[config.mk]
export PLATFORM = ihp-sg13g2
export DESIGN_NAME = wb_port_arbiter
export DESIGN_NICKNAME = d
export VERILOG_FILES = /design/src/rtl/wb_port_arbiter.sv
export SDC_FILE = /design/constraint.sdc
export NUM_CORES = 1
export LEC_CHECK = 0
export BUFFER_PORTS_ARGS = -buffer_cell sg13g2_buf_4
export CAP_MARGIN = 25
export CORE_MARGIN = 30
export CORE_UTILIZATION = 51
export CTS_BUF_LIST = sg13g2_buf_4 sg13g2_buf_8
export CTS_CLUSTER_DIAMETER = 200
export DETAILED_ROUTE_END_ITERATION = 8
export GPL_ROUTABILITY_DRIVEN = 0
export PLACE_DENSITY_LB_ADDON = 0.25
export SLEW_MARGIN = 30
export SYNTH_ARGS = -nofsm -noshare
export SYNTH_HDL_FRONTEND = slang
export SYNTH_SLANG_ARGS = --single-unit
export TNS_END_PERCENT = 5
[constraint.sdc]
create_clock -name clk -period 2.8 [get_ports clk]
set_input_delay 0.14 -clock clk [delete_from_list [all_inputs] [get_ports clk]]
set_output_delay 0.14 -clock clk [all_outputs]
set_load 0.005 [all_outputs]
[src/rtl/wb_port_arbiter.sv]
// Register-file write-port arbiter: pipeline writeback has priority, long-latency unit
// results queue in a small FIFO and raise a bubble request once starved for too long.
module wb_port_arbiter #(
    parameter int unsigned REG_ADDR_WIDTH = 5,
    parameter int unsigned DATA_WIDTH     = 32,
    parameter int unsigned FIFO_DEPTH     = 2,
    parameter int unsigned MAX_WAIT       = 4
) (
    input  logic                            clk,
    input  logic                            rst,
    input  logic                            RegWrite_W,
    input  logic [REG_ADDR_WIDTH-1:0]       rd_W,
    input  logic [DATA_WIDTH-1:0]           Result_W,
    input  logic                            lu_valid,
    output logic                            lu_ready,
    input  logic [REG_ADDR_WIDTH-1:0]       lu_rd,
    input  logic [DATA_WIDTH-1:0]           lu_data,
    output logic                            rf_we,
    output logic [REG_ADDR_WIDTH-1:0]       rf_rd,
    output logic [DATA_WIDTH-1:0]           rf_wd,
    output logic                            stall_req,
    output logic [$clog2(FIFO_DEPTH):0]     fifo_count
);

    localparam int unsigned PtrW  = $clog2(FIFO_DEPTH);
    localparam int unsigned CntW  = PtrW + 1;
    localparam int unsigned WaitW = $clog2(MAX_WAIT + 1);

    typedef enum logic {StNormal, StDrain} state_e;

    logic [REG_ADDR_WIDTH-1:0] mem_rd [FIFO_DEPTH];
    logic [DATA_WIDTH-1:0]     mem_wd [FIFO_DEPTH];

    logic [CntW-1:0]  count_q;
    logic [PtrW-1:0]  wr_ptr_q, rd_ptr_q;
    logic [WaitW-1:0] wait_q;
    state_e           state_q;

    logic empty, full, pipe_req, push, pop, bypass, store;

    assign empty    = (count_q == '0);
    assign full     = (count_q == CntW'(FIFO_DEPTH));
    assign pipe_req = RegWrite_W && (rd_W != '0);
    assign lu_ready = !rst && !full;
    assign push     = lu_valid && lu_ready;
    assign pop      = !pipe_req && !empty;
    // Bypass only when nothing older is queued, so acceptance order is preserved.
    assign bypass   = !pipe_req && empty && push && (lu_rd != '0);
    assign store    = push && (lu_rd != '0) && !bypass;

    assign fifo_count = count_q;
    assign stall_req  = (state_q == StDrain);

    always_comb begin
        rf_we = 1'b0;
        rf_rd = '0;
        rf_wd = '0;
        if (!rst) begin
            if (pipe_req) begin
                rf_we = 1'b1;
                rf_rd = rd_W;
                rf_wd = Result_W;
            end else if (!empty) begin
                rf_we = 1'b1;
                rf_rd = mem_rd[rd_ptr_q];
                rf_wd = mem_wd[rd_ptr_q];
            end else if (bypass) begin
                rf_we = 1'b1;
                rf_rd = lu_rd;
                rf_wd = lu_data;
            end
        end
    end

    always_ff @(posedge clk) begin
        if (store) begin
            mem_rd[wr_ptr_q] <= lu_rd;
            mem_wd[wr_ptr_q] <= lu_data;
        end
    end

    always_ff @(posedge clk or posedge rst) begin
        if (rst) begin
            count_q  <= '0;
            wr_ptr_q <= '0;
            rd_ptr_q <= '0;
            wait_q   <= '0;
            state_q  <= StNormal;
        end else begin
            if (store) wr_ptr_q <= wr_ptr_q + 1'b1;
            if (pop)   rd_ptr_q <= rd_ptr_q + 1'b1;

            case ({store, pop})
                2'b10:   count_q <= count_q + 1'b1;
                2'b01:   count_q <= count_q - 1'b1;
                default: count_q <= count_q;
            endcase

            if (empty || pop) begin
                wait_q <= '0;
            end else if (pipe_req && (wait_q != WaitW'(MAX_WAIT))) begin
                wait_q <= wait_q + 1'b1;
            end

            case (state_q)
                StNormal: begin
                    if (!empty && pipe_req && (wait_q == WaitW'(MAX_WAIT - 1))) begin
                        state_q <= StDrain;
                    end
                end
                StDrain: begin
                    if ((count_q == CntW'(1)) && pop && !store) begin
                        state_q <= StNormal;
                    end
                end
                default: state_q <= StNormal;
            endcase
        end
    end

endmodule

======== After elaboration in Yosys (flattened, before gate mapping) ========
Memories as Yosys holds them, arrays and structs flattened.
Index checks and enable logic that the tools add are counted.
storage, ports and cells
  register bits ........................... 8
  memory bits (writable) .................. 74
  input port bits ......................... 78
  word-level logic and storage cells ...... 65
  memories kept ........................... 2
cells by class
  add/sub/neg operators ................... 5
  eq/ne operators ......................... 6
  multiplexer cells ....................... 20
  bitwise logic cells ..................... 1
  reductions and logical operators ........ 26
memories
  memory  depth  bits a word  rd ports  clocked after memory_dff  write ports  RTL line  source
  mem_wd  2      32           1         0                         1            32        logic [DATA_WIDTH-1:0] mem_wd [FIFO_DEPTH];
  mem_rd  2      5            1         0                         1            31        logic [REG_ADDR_WIDTH-1:0] mem_rd [FIFO_DEPTH];
operator list
  kind                                               count
  2-to-1 mux 32 bit                                  4
  2-to-1 mux 5 bit                                   4
  logical AND 1 bit                                  14
  nonzero test 5 bit                                 2
  2-to-1 mux 1 bit                                   8
  logical NOT 1 bit                                  6
  2-to-1 mux 3 bit                                   2
  == test 2 x 1 -> 1 bit (second input constant)     2
  == test 2 bit (second input constant)              2
  case mux 2 bit (2 select lines)                    1
  nonzero test 2 bit                                 2
  adder 3 x 1 -> 3 bit (second input constant)       1
  == test 3 x 2 -> 1 bit (second input constant)     1
  inequality test 3 bit (second input constant)      1
  adder 1 bit (second input constant)                2
  adder 2 x 1 -> 2 bit (second input constant)       1
  logical NOT 2 bit                                  1
  case mux 1 bit (2 select lines)                    1
  subtractor 2 x 1 -> 2 bit (second input constant)  1
  logical OR 1 bit                                   1
  inverter 1 bit                                     1

======== Longest topological paths before layout ========
Gate-level depths: netlist of run 1.
  word-level depth ........................ 12
  depth in mapped cells ................... 8

======== Least setup slack after synthesis of run 1 ========
Ideal clock, no wire load.
  path kind ............................... flip-flop to flip-flop
  start ................................... register count_q[0] (netlist: fifo_count[0])
  end ..................................... memory mem_rd[0][0]
  setup time .............................. 0.118 ns
  data arrival time ....................... 1.059 ns
  setup slack ............................. 1.623 ns
  stages on the path, launching flop included .. 9
  buffers on the path ..................... 3
  clock period less this slack ............ 1.177 ns
  cell sequence ........................... dfrbpq_1 -> buf_8 -> nand2b_1 -> nand3_1 -> nor2_2 -> nand3b_1 -> buf_8 -> buf_16 -> mux2_1
on the way
  longest elaborated chain between the ends .. 10
  elaborated cells on any way between the ends .. 13
  those cells by class .................... 1 x eq/ne; 2 x mux; 10 x reduce/logical
RTL lines
  element                                     RTL line  source
  start, declared                             34        logic [CntW-1:0] count_q;
  start signal, assigned                      94        2'b10: count_q <= count_q + 1'b1;
  start signal, assigned                      95        2'b01: count_q <= count_q - 1'b1;
  start signal, assigned                      96        default: count_q <= count_q;
  == test 2 bit                               42        assign full = (count_q == CntW'(FIFO_DEPTH));
  logical NOT 1 bit                           44        assign lu_ready = !rst && !full;
  logical AND 1 bit                           44
  logical AND 1 bit                           45        assign push = lu_valid && lu_ready;
  logical AND 1 bit (2 in series)             48        assign bypass = !pipe_req && empty && push && (lu_rd != '0);
  logical NOT 1 bit                           49        assign store = push && (lu_rd != '0) && !bypass;
  logical AND 1 bit (*)                       49
  2-to-1 mux 1 bit (*)                        76        if (store) begin
  2-to-1 mux 1 bit (implied by the code) (*)  77        mem_rd[wr_ptr_q] <= lu_rd;
  end, declared                               31
Mark *: on every way between the ends. The rest lies on a longest branch, timed or not.

======== Worst setup path after layout of run 1 ========
  start ................................... register count_q[0] (netlist: fifo_count[0])
  end ..................................... output port rf_wd[20]
on the way
  longest elaborated chain between the ends .. 10
  elaborated cells on any way between the ends .. 12
  those cells by class .................... 1 x eq/ne; 4 x mux; 7 x reduce/logical
RTL lines
  element                          RTL line  source
  == test 2 bit                    42
  logical NOT 1 bit                44
  logical AND 1 bit                44
  logical AND 1 bit                45
  logical AND 1 bit (2 in series)  48
  2-to-1 mux 32 bit                67        end else if (bypass) begin
  2-to-1 mux 32 bit (*)            63        end else if (!empty) begin
  2-to-1 mux 32 bit (*)            59        if (pipe_req) begin
  2-to-1 mux 32 bit (*)            58        if (!rst) begin
  end, declared                    20        output logic [DATA_WIDTH-1:0] rf_wd,
Marked as above.

==> reports/qor.yml, run 1 <==
status: "finished, violations left"
violations: "fanout limit"
grt_overflow: 0
num_io_pins: 120
fin_nets: 784
vias: 3897
crit_path_end_kind: "output port"
dp_hpwl_um: 14600
yosys_warnings: 1
critPathKind: "reg2out"
core_mm2: 0.0159
required_ns: 2.66
wl_metal4_um: 257
drtPass1Iterations: 4
netlist_area_mm2: 0.00833
syn_area_per_cell_um2: 18.5
die_y_um: 188
fin_crit_sh_pct: 71.3
maxSlewHeadroom_pct: 84.0
drive_gt1_share_pct: 20.9
fmax_mhz: 501
syn2layout_area_growth_pct: 36.4
dp_cells: 653
ys_ff_latch: 82
num_antenna_cells: 0
ir_drop_uv: 4800
clock-skew-final_ns: 0.00412
min_path_type: "in2reg"
fin_crit_ns: 2.00
cts_setup_buffers: 0
metal3_length_um: 7730
antenna_found_initial: 0
cts_sinks: 82
hold_slack_ns: 0.0170
setup_viol: 0
placed_area_mm2: 0.0103
crit_arrival_ns: 1.86
post_drt_wl_per_cell_um: 25.6
yosysUniqueCellTypes: 27
die_w_um: 188
dieArea_mm2: 0.0353
grt_pass1_wl_um: 27100
final_cell_area_mm2: 0.0114
drtIter0Drc: 154
cts_max_path_buffers: 2
start_kind: "flop"
cts_buffers: 17
wl_metal2_um: 10400
grtUsageTotal_pct: 6.67
critPathMaxFanout: 8
clk_pin_slew_worst_paths_ns: 0.04
taps: 0
io_buffers: 119
worst_pin_slew_ns: 0.401
tns_ns: 0
cts_tree: "done"
wl_um: 18400
finalHoldViolations: 0
cap_viol_max_count: 0
slew_violations: 0
num-fill-cells: 720
p_leak_nw: 375
avgViaCountPerCell: 5.43
fin_cells: 718
grt_max_degree: 17
ant_nets: 0
power_density_mw_per_mm2: 421
grt_pass1_vias: 3954
drv_fanout: 1
syn-instance-count: 450
fin_util_pct: 71.6
rsz0062_at_grt: "false"
yosysSeqAreaShare_pct: 48.2
drc: 0
clk_latency_ns: 0.33
start_util_pct: 52.5
cts_root_buffer: "buf_4"
htree_levels: 4
fp-row-count: 33
==> path summary, 6_finish.rpt <==
path	end	depth (start not counted)	slack, ns	startpoint
min in group asynchronous	wait_q[0]	3	0.30	rst
max in group asynchronous	rd_ptr_q	3	2.48	rst
worst min-delay path	mem_rd[0][1]	2	0.02	lu_rd[1]
worst max-delay path	rf_wd[20]	9	0.80	fifo_count[0]
worst min register to register	stall_req	2	0.29	stall_req
worst max register to register	mem_wd[0][8]	7	0.98	fifo_count[0]
==> cells in the final DEF, fill, tap and decap left out <==
cell,synthesis,layout
buf_4,0,120
dfrbpq_1,82,82
tiehi,1,74
mux2_1,72,72
a21oi_1,66,66
buf_1,21,47
nand2_1,41,41
o21ai_1,37,37
nor2b_1,36,36
nor3_1,34,34
dlygate4sd3_1,0,34
inv_1,2,16
buf_8,6,16
nor2_1,8,8
mux2_2,8,8
a22oi_1,6,6
xor2_1,3,3
nor2_2,2,2
nor4_1,2,2
nand2b_1,2,2
nand3_1,2,2
xnor2_1,2,2
a21o_1,2,2
buf_2,5,2
or2_2,1,1
inv_4,1,1
or3_1,1,1
nand3b_1,1,1
==> metal layers <==
layer   share of wire [%]  GRT usage, %  up-vias
Metal1                  -             -     2092
Metal2                 57          17.1     1756
Metal3                 42          10.3       49
Metal4                1.4             0        0
Metal5                  0             0        -
==> registers in the layout, indices dropped and copies added, names as in the netlist <==
name and count:
fifo_count 2, mem_rd 10, mem_wd 64, rd_ptr_q 1, stall_req 1, wait_q 3
wr_ptr_q 1
==> metrics by stage <==
step / power (mW) / setup slack, ns
3_5_place_dp: 4.02 / 0.952
3_3_place_gp: 3.97 / 1.01
6_report: 4.79 / 0.803
4_1_cts: 4.80 / 0.790
2_1_floorplan: 3.61 / 1.62
5_1_grt: 5.03 / 0.578
==> critical path, stage by stage, from the launching register on <==
cell      delay, ns
dfrbpq_1       0.25
nand2b_1       0.11
nand3_1        0.12
nor4_1         0.19
buf_1          0.23
buf_1          0.18
buf_1          0.19
nand2_1        0.09
o21ai_1        0.05
buf_4          0.12
==> report_power, final <==
| group | internal [mW] | total (mW) | switching, mW |
|---|---|---|---|
| Clock | 0.445 | 0.754 | 0.308 |
| Combinational | 0.853 | 1.47 | 0.615 |
| Sequential | 2.37 | 2.56 | 0.195 |
==> Yosys cell counts, drive strengths merged <==
master,number,area share [%]
buf,38,7.3
nand2b,2,0.22
nand3,2,0.22
xor2,3,0.52
or3,1,0.15
or2,1,0.13
dfrbpq,82,48
tiehi,1,0.087
nand3b,1,0.15
xnor2,2,0.35
o21ai,37,4.0
nor3,34,3.7
mux2,80,18
nor2b,36,3.9
nand2,41,3.6
nor4,2,0.26
a21oi,66,7.2
nor2,10,0.96
a22oi,6,0.78
a21o,2,0.31
inv,3,0.26
==> area by class of cell <==
type	count	area (µm²)	area share (%)
clock inverters	14	76.2	0.671
tie cells	74	537	4.73
flip-flops and latches	82	4020	35.4
inverters	3	21.8	0.192
clock buffers	17	392	3.45
multi-input cells	326	3670	32.3
repair buffers	202	2640	23.3
==> repair_timing <==
action | 4_1_cts | 5_1_grt
endpoints found under the setup margin | 0 | 0
endpoints found under the hold margin | 26 | 20
hold buffers | 19 | 15
gates resized for setup | 0 | 0
==> cell families after synthesis <==
kind of cell / Yosys count / share of synthesized area, %
flops: 82 / 48.2
simple gates: 130 / 13.3
mux: 80 / 17.6
other cells: 1 / 0.0871
compound gates: 111 / 12.3
buf+inv: 41 / 7.60
xor+xnor: 5 / 0.871
(Power assumes the default switching activity.)
==> run 2, diff against run 1 <==
Settings changed: CORE_UTILIZATION 51 to 50.
Clock period 2.8 ns to 1.7 ns, I/O delays scaled along.
==> run 2 against run 1 <==
Highest routed layer unchanged. Sequential cell count stayed put. Final cell count increased by 2.8%. Sequential share of layout area fell by 0.85 points. The flow still finishes with violations (fanout limit). Clock-buffer cell count unchanged. Largest power group unchanged. Power up 67%. Die area grew 1.4%. Clock skew about the same. First-iteration DRC count up 27%. Global-route usage up 0.13 points. Setup slack worse by 0.75 ns. Via count rose by 1.6%.
==> reports/qor.yml, run 2 (same netlist as run 1, synthesis figures left out) <==
fin_crit_ns: 1.65
ff2ff_path_depth: 8
start_util_pct: 50.4
cap_viol_max_count: 0
grt_overflow: 0
dieArea_mm2: 0.0357
cpMaxStageDelayCell: "dfrbpq_2"
min_path_type: "in2async"
grt_pass1_wl_um: 28100
status: "finished, violations left"
grt_pass1_vias: 4104
fin_util_pct: 70.5
die_w_um: 189
num-fill-cells: 741
crit_path_end_kind: "output port"
fin_crit_sh_pct: 97.1
critPathMaxFanout: 8
drtPass1Iterations: 4
wl_um: 18400
top_register: "mem_wd"
grtUsageTotal_pct: 6.80
crit_chain: "nand2b_1, nand3_1, nor4_2, buf_2, buf_2, buf_1, nand2_1, o21ai_1, buf_4"
final_cell_area_mm2: 0.0117
start_kind: "flop"
slew_violations: 0
final_common_cell: "buf_4"
crit_top_cell: "buf_2"
dp_hpwl_um: 14700
cpPeakStageDelay_ns: 0.23
cts_tree: "done"
drtIter0Drc: 196
io_buffers: 119
ant_nets: 0
top_regs: "mem_wd (64), mem_rd (10), wait_q (3)"
cts_sinks: 82
clk_pin_slew_worst_paths_ns: 0.04
placed_area_mm2: 0.0104
crit_arrival_ns: 1.57
largest_register_ff_count: 64
fmax_mhz: 606
avgViaCountPerCell: 5.37
ir_drop_uv: 8320
post-route-worst-setup-slack_ns: 0.0496
power_density_mw_per_mm2: 686
cts_max_path_buffers: 2
critPathKind: "reg2out"
clock-skew-final_ns: 0.00393
p_leak_nw: 408
r2r_end: "mem_wd[1][4]"
htree_levels: 4
worst_pin_slew_ns: 0.358
num_antenna_cells: 0
num_io_pins: 120
die_y_um: 189
required_ns: 1.62
post_drt_wl_per_cell_um: 24.9
r2r_start: "fifo_count[0]"
maxSlewHeadroom_pct: 85.7
antenna_found_initial: 0
rrSetupSlack_ns: 0.15
drive_gt1_share_pct: 23.4
core_mm2: 0.0165
finalHoldViolations: 0
cts_buffers: 17
grt_max_degree: 17
setup_viol: 0
cts_root_buffer: "buf_4"
place_ws_ns: 0.105
vias: 3961
path_buf_inv: 4
clk_latency_ns: 0.33
violations: "fanout limit"
fin_nets: 804
cp_top_family: "simple AND/OR/NAND/NOR gates"
drc: 0
hold_slack_ns: 0.250
syn2layout_area_growth_pct: 39.9
taps: 0
fp-row-count: 34
drv_fanout: 1
final_cell_mix: "buf_4 (125), dfrbpq_1 (79), tiehi (74)"
==> run 2: cell types whose count changed in the layout (fill, tap and decap cells not counted), sizes merged <==
cell         previous run  this run
buf                   185       202
dlygate4sd3            34        37
==> run 2: cell type report <==
type                            instances  area [µm²]  share of cell area [%]
Tie cell                               74         537                    4.61
Multi-Input combinational cell        326        3690                    31.6
Timing Repair Buffer                  222        2920                    25.0
Clock inverter                         14        76.2                   0.654
Sequential cell                        82        4020                    34.5
Clock buffer                           17         392                    3.36
Inverter                                3        21.8                   0.187
==> run 2: worst reg2reg max path, delay by kind of cell, from the launching register on <==
family | cells | stage delay, ns
mux | 1 | 0.14
buf+inv | 3 | 0.46
flops | 1 | 0.23
simple gates | 4 | 0.60
==> run 2: what timing repair did <==
| item | 4_1_cts | 5_1_grt |
|---|---|---|
| pin swaps | 0 | 2 |
| gates resized for setup | 7 | 10 |
| setup endpoints to repair | 22 | 53 |
| hold endpoints to repair | 74 | 0 |
| hold buffers | 37 | 0 |
| setup buffers | 0 | 9 |
==> run 2: power by group <==
part / total, mW / internal [mW] / switching, mW
Clock: 1.24 / 0.733 / 0.511
Combinational: 2.50 / 1.49 / 1.01
Sequential: 4.25 / 3.91 / 0.340
Total: 7.99 / 6.13 / 1.86
==> run 2: worst max path at each step <==
| stage | slack, ns | cells after the start | start | endpoint |
|---|---|---|---|---|
| after floorplan | 0.52 | 8 | fifo_count[0] | mem_rd[0][0] |
| after global routing | -0.03 | 9 | fifo_count[0] | rf_rd[1] |
| after global placement | 0.22 | 7 | fifo_count[0] | mem_wd[1][9] |
| after detailed placement | 0.10 | 7 | fifo_count[0] | mem_wd[0][20] |
| after CTS | 0.01 | 8 | fifo_count[0] | rf_wd[20] |
| final | 0.05 | 9 | fifo_count[0] | rf_rd[1] |
==> run 2: through the flow <==
stage | std cells | setup TNS [ns] | total power [mW]
2_1_floorplan | 523 | 0 | 5.95
3_3_place_gp | 661 | 0 | 6.58
3_5_place_dp | 661 | 0 | 6.66
4_1_cts | 729 | 0 | 7.99
5_1_grt | 738 | -0.206 | 8.40
6_report | 738 | 0 | 7.99
==> run 2: per-layer routing <==
metal | routed length [µm] | vias up | GRT usage [%]
Metal5 | 0 | - | 0
Metal4 | 223 | 0 | 0
Metal3 | 7480 | 60 | 10.1
Metal2 | 10600 | 1769 | 17.9
Metal1 | - | 2132 | -
==> run 3, diff against run 2 <==
Settings changed: CORE_UTILIZATION 50 to 51, SKIP_LAST_GASP set to 1.
Clock period 1.7 ns to 2.1 ns, I/O delays scaled along.
==> run 3 against run 2 <==
The flow still finishes with violations (fanout limit). Hold slack lost 0.14 ns. Clock power shrank 19%. Clock skew is essentially flat. Non-clock buffer count decreased by 12.
==> reports/qor.yml, run 3 (same netlist as run 1, synthesis figures left out) <==
fmax_mhz: 544
grt_max_degree: 17
wl_um: 18300
required_ns: 2.00
cts_max_path_buffers: 2
fin_crit_ns: 1.84
drtPass1Iterations: 4
top_register: "mem_wd"
power_density_mw_per_mm2: 558
io_buffers: 119
taps: 0
rrSetupSlack_ns: 0.46
grtUsageTotal_pct: 6.87
setup_viol: 0
grt_pass1_vias: 4060
cts_root_buffer: "buf_4"
post-route-worst-setup-slack_ns: 0.262
top_regs: "mem_wd (64), mem_rd (10), wait_q (3)"
drc: 0
hold_depth: 4
grt_pass1_wl_um: 28000
avgViaCountPerCell: 5.35
start_util_pct: 52.5
dieArea_mm2: 0.0353
crit_top_cell: "buf_1"
r2r_end: "mem_wd[1][13]"
place_ws_ns: 0.479
clock-skew-final_ns: 0.00347
violations: "fanout limit"
ir_drop_uv: 19100
status: "finished, violations left"
hp-start: "RegWrite_W"
cts_tree: "done"
syn2layout_area_growth_pct: 37.6
htree_levels: 4
num_antenna_cells: 0
min_path_type: "in2reg"
clk_latency_ns: 0.33
cap_viol_max_count: 0
tns_ns: 0
ant_nets: 0
final_cell_mix: "buf_4 (121), dfrbpq_1 (82), tiehi (74)"
multi_input_area_mm2: 0.00367
post_drt_wl_per_cell_um: 25.2
ff2ff_path_depth: 7
path_buf_inv: 3
dp_hpwl_um: 14800
slew_violations: 0
final_common_cell: "buf_4"
ctsHoldBuffers: 37
num_io_pins: 120
critPathKind: "reg2out"
fin_nets: 792
largest_register_ff_count: 64
drive_gt1_share_pct: 20.8
vias: 3886
core_mm2: 0.0159
cts_setup_buffers: 0
worst_pin_slew_ns: 0.320
r2r_start: "fifo_count[0]"
clk_pin_slew_worst_paths_ns: 0.04
die_w_um: 188
crit_path_end_kind: "output port"
fp-row-count: 33
rsz0062_at_grt: "false"
cpPeakStageDelay_ns: 0.26
hold_slack_ns: 0.109
post_cts_resized: 0
drtIter0Drc: 153
critPathMaxFanout: 8
die_y_um: 188
drv_fanout: 1
crit_chain: "nand2b_1, nand3_1, nor4_1, buf_1, buf_1, nand2_1, o21ai_1, buf_4"
min_to: "fifo_count[1]"
antenna_found_initial: 0
num-fill-cells: 699
maxSlewHeadroom_pct: 87.2
cpMaxStageDelayCell: "dfrbpq_1"
p_leak_nw: 373
cts_sinks: 82
seq_area_mm2: 0.00402
grt_overflow: 0
cp_top_family: "buffers and inverters"
start_kind: "flop"
crit_arrival_ns: 1.73
cts_buffers: 17
finalHoldViolations: 0
fin_crit_sh_pct: 87.5
[run 3: cell types whose count changed in the layout (fill, tap and decap cells not counted), sizes merged]
cell	before	now
buf	202	190
[run 3: metal layers]
metal / global-route usage [%] / vias to the layer above / wire, µm
Metal2: 17.3 / 1700 / 10100
Metal1: - / 2106 / -
Metal5: 0 / - / 1
Metal3: 10.8 / 78 / 7860
Metal4: 0.0865 / 2 / 315
[run 3: worst max path at each step]
stage	start	endpoint	slack (ns)	cells after the start
after floorplan	fifo_count[0]	mem_rd[0][0]	0.92	8
after global placement	rd_W[3]	mem_wd[1][14]	0.56	9
after detailed placement	fifo_count[0]	mem_wd[1][13]	0.48	7
after CTS	fifo_count[0]	rf_wd[20]	0.24	8
after global routing	fifo_count[0]	rf_wd[19]	0.06	8
final	fifo_count[0]	rf_wd[19]	0.26	8
[run 3: area by class of cell]
cell class | instances | share of cell area (%)
flip-flops and latches | 82 | 35.0
multi-input cells | 326 | 32.0
repair buffers | 210 | 24.0
tie cells | 74 | 4.69
clock buffers | 17 | 3.42
clock inverters | 14 | 0.665
inverters | 3 | 0.190
[run 3: power by group]
part           internal, mW  switching, mW
logic                  1.15          0.807
clock network         0.594          0.411
registers              3.16          0.274
total                  4.91           1.49
[run 3: worst register-to-register path, stage by stage (launching register included)]
cell      delay [ns]
dfrbpq_1        0.26
nand2b_1        0.11
nand3_1         0.13
nor2_2          0.18
nand3_1         0.33
buf_8           0.18
buf_1           0.17
mux2_1          0.18
[run 3: per-stage QoR]
| stage | instances | cell area [µm²] | power (mW) | util, % |
|---|---|---|---|---|
| 6_report | 726 | 11500 | 6.40 | 72.2 |
| 5_1_grt | 726 | 11500 | 6.74 | 72.2 |
| 4_1_cts | 726 | 11500 | 6.44 | 72.2 |
| 3_5_place_dp | 658 | 10400 | 5.38 | 65.5 |
| 3_3_place_gp | 658 | 10400 | 5.32 | 65.5 |
| 2_1_floorplan | 523 | 8860 | 4.82 | - |
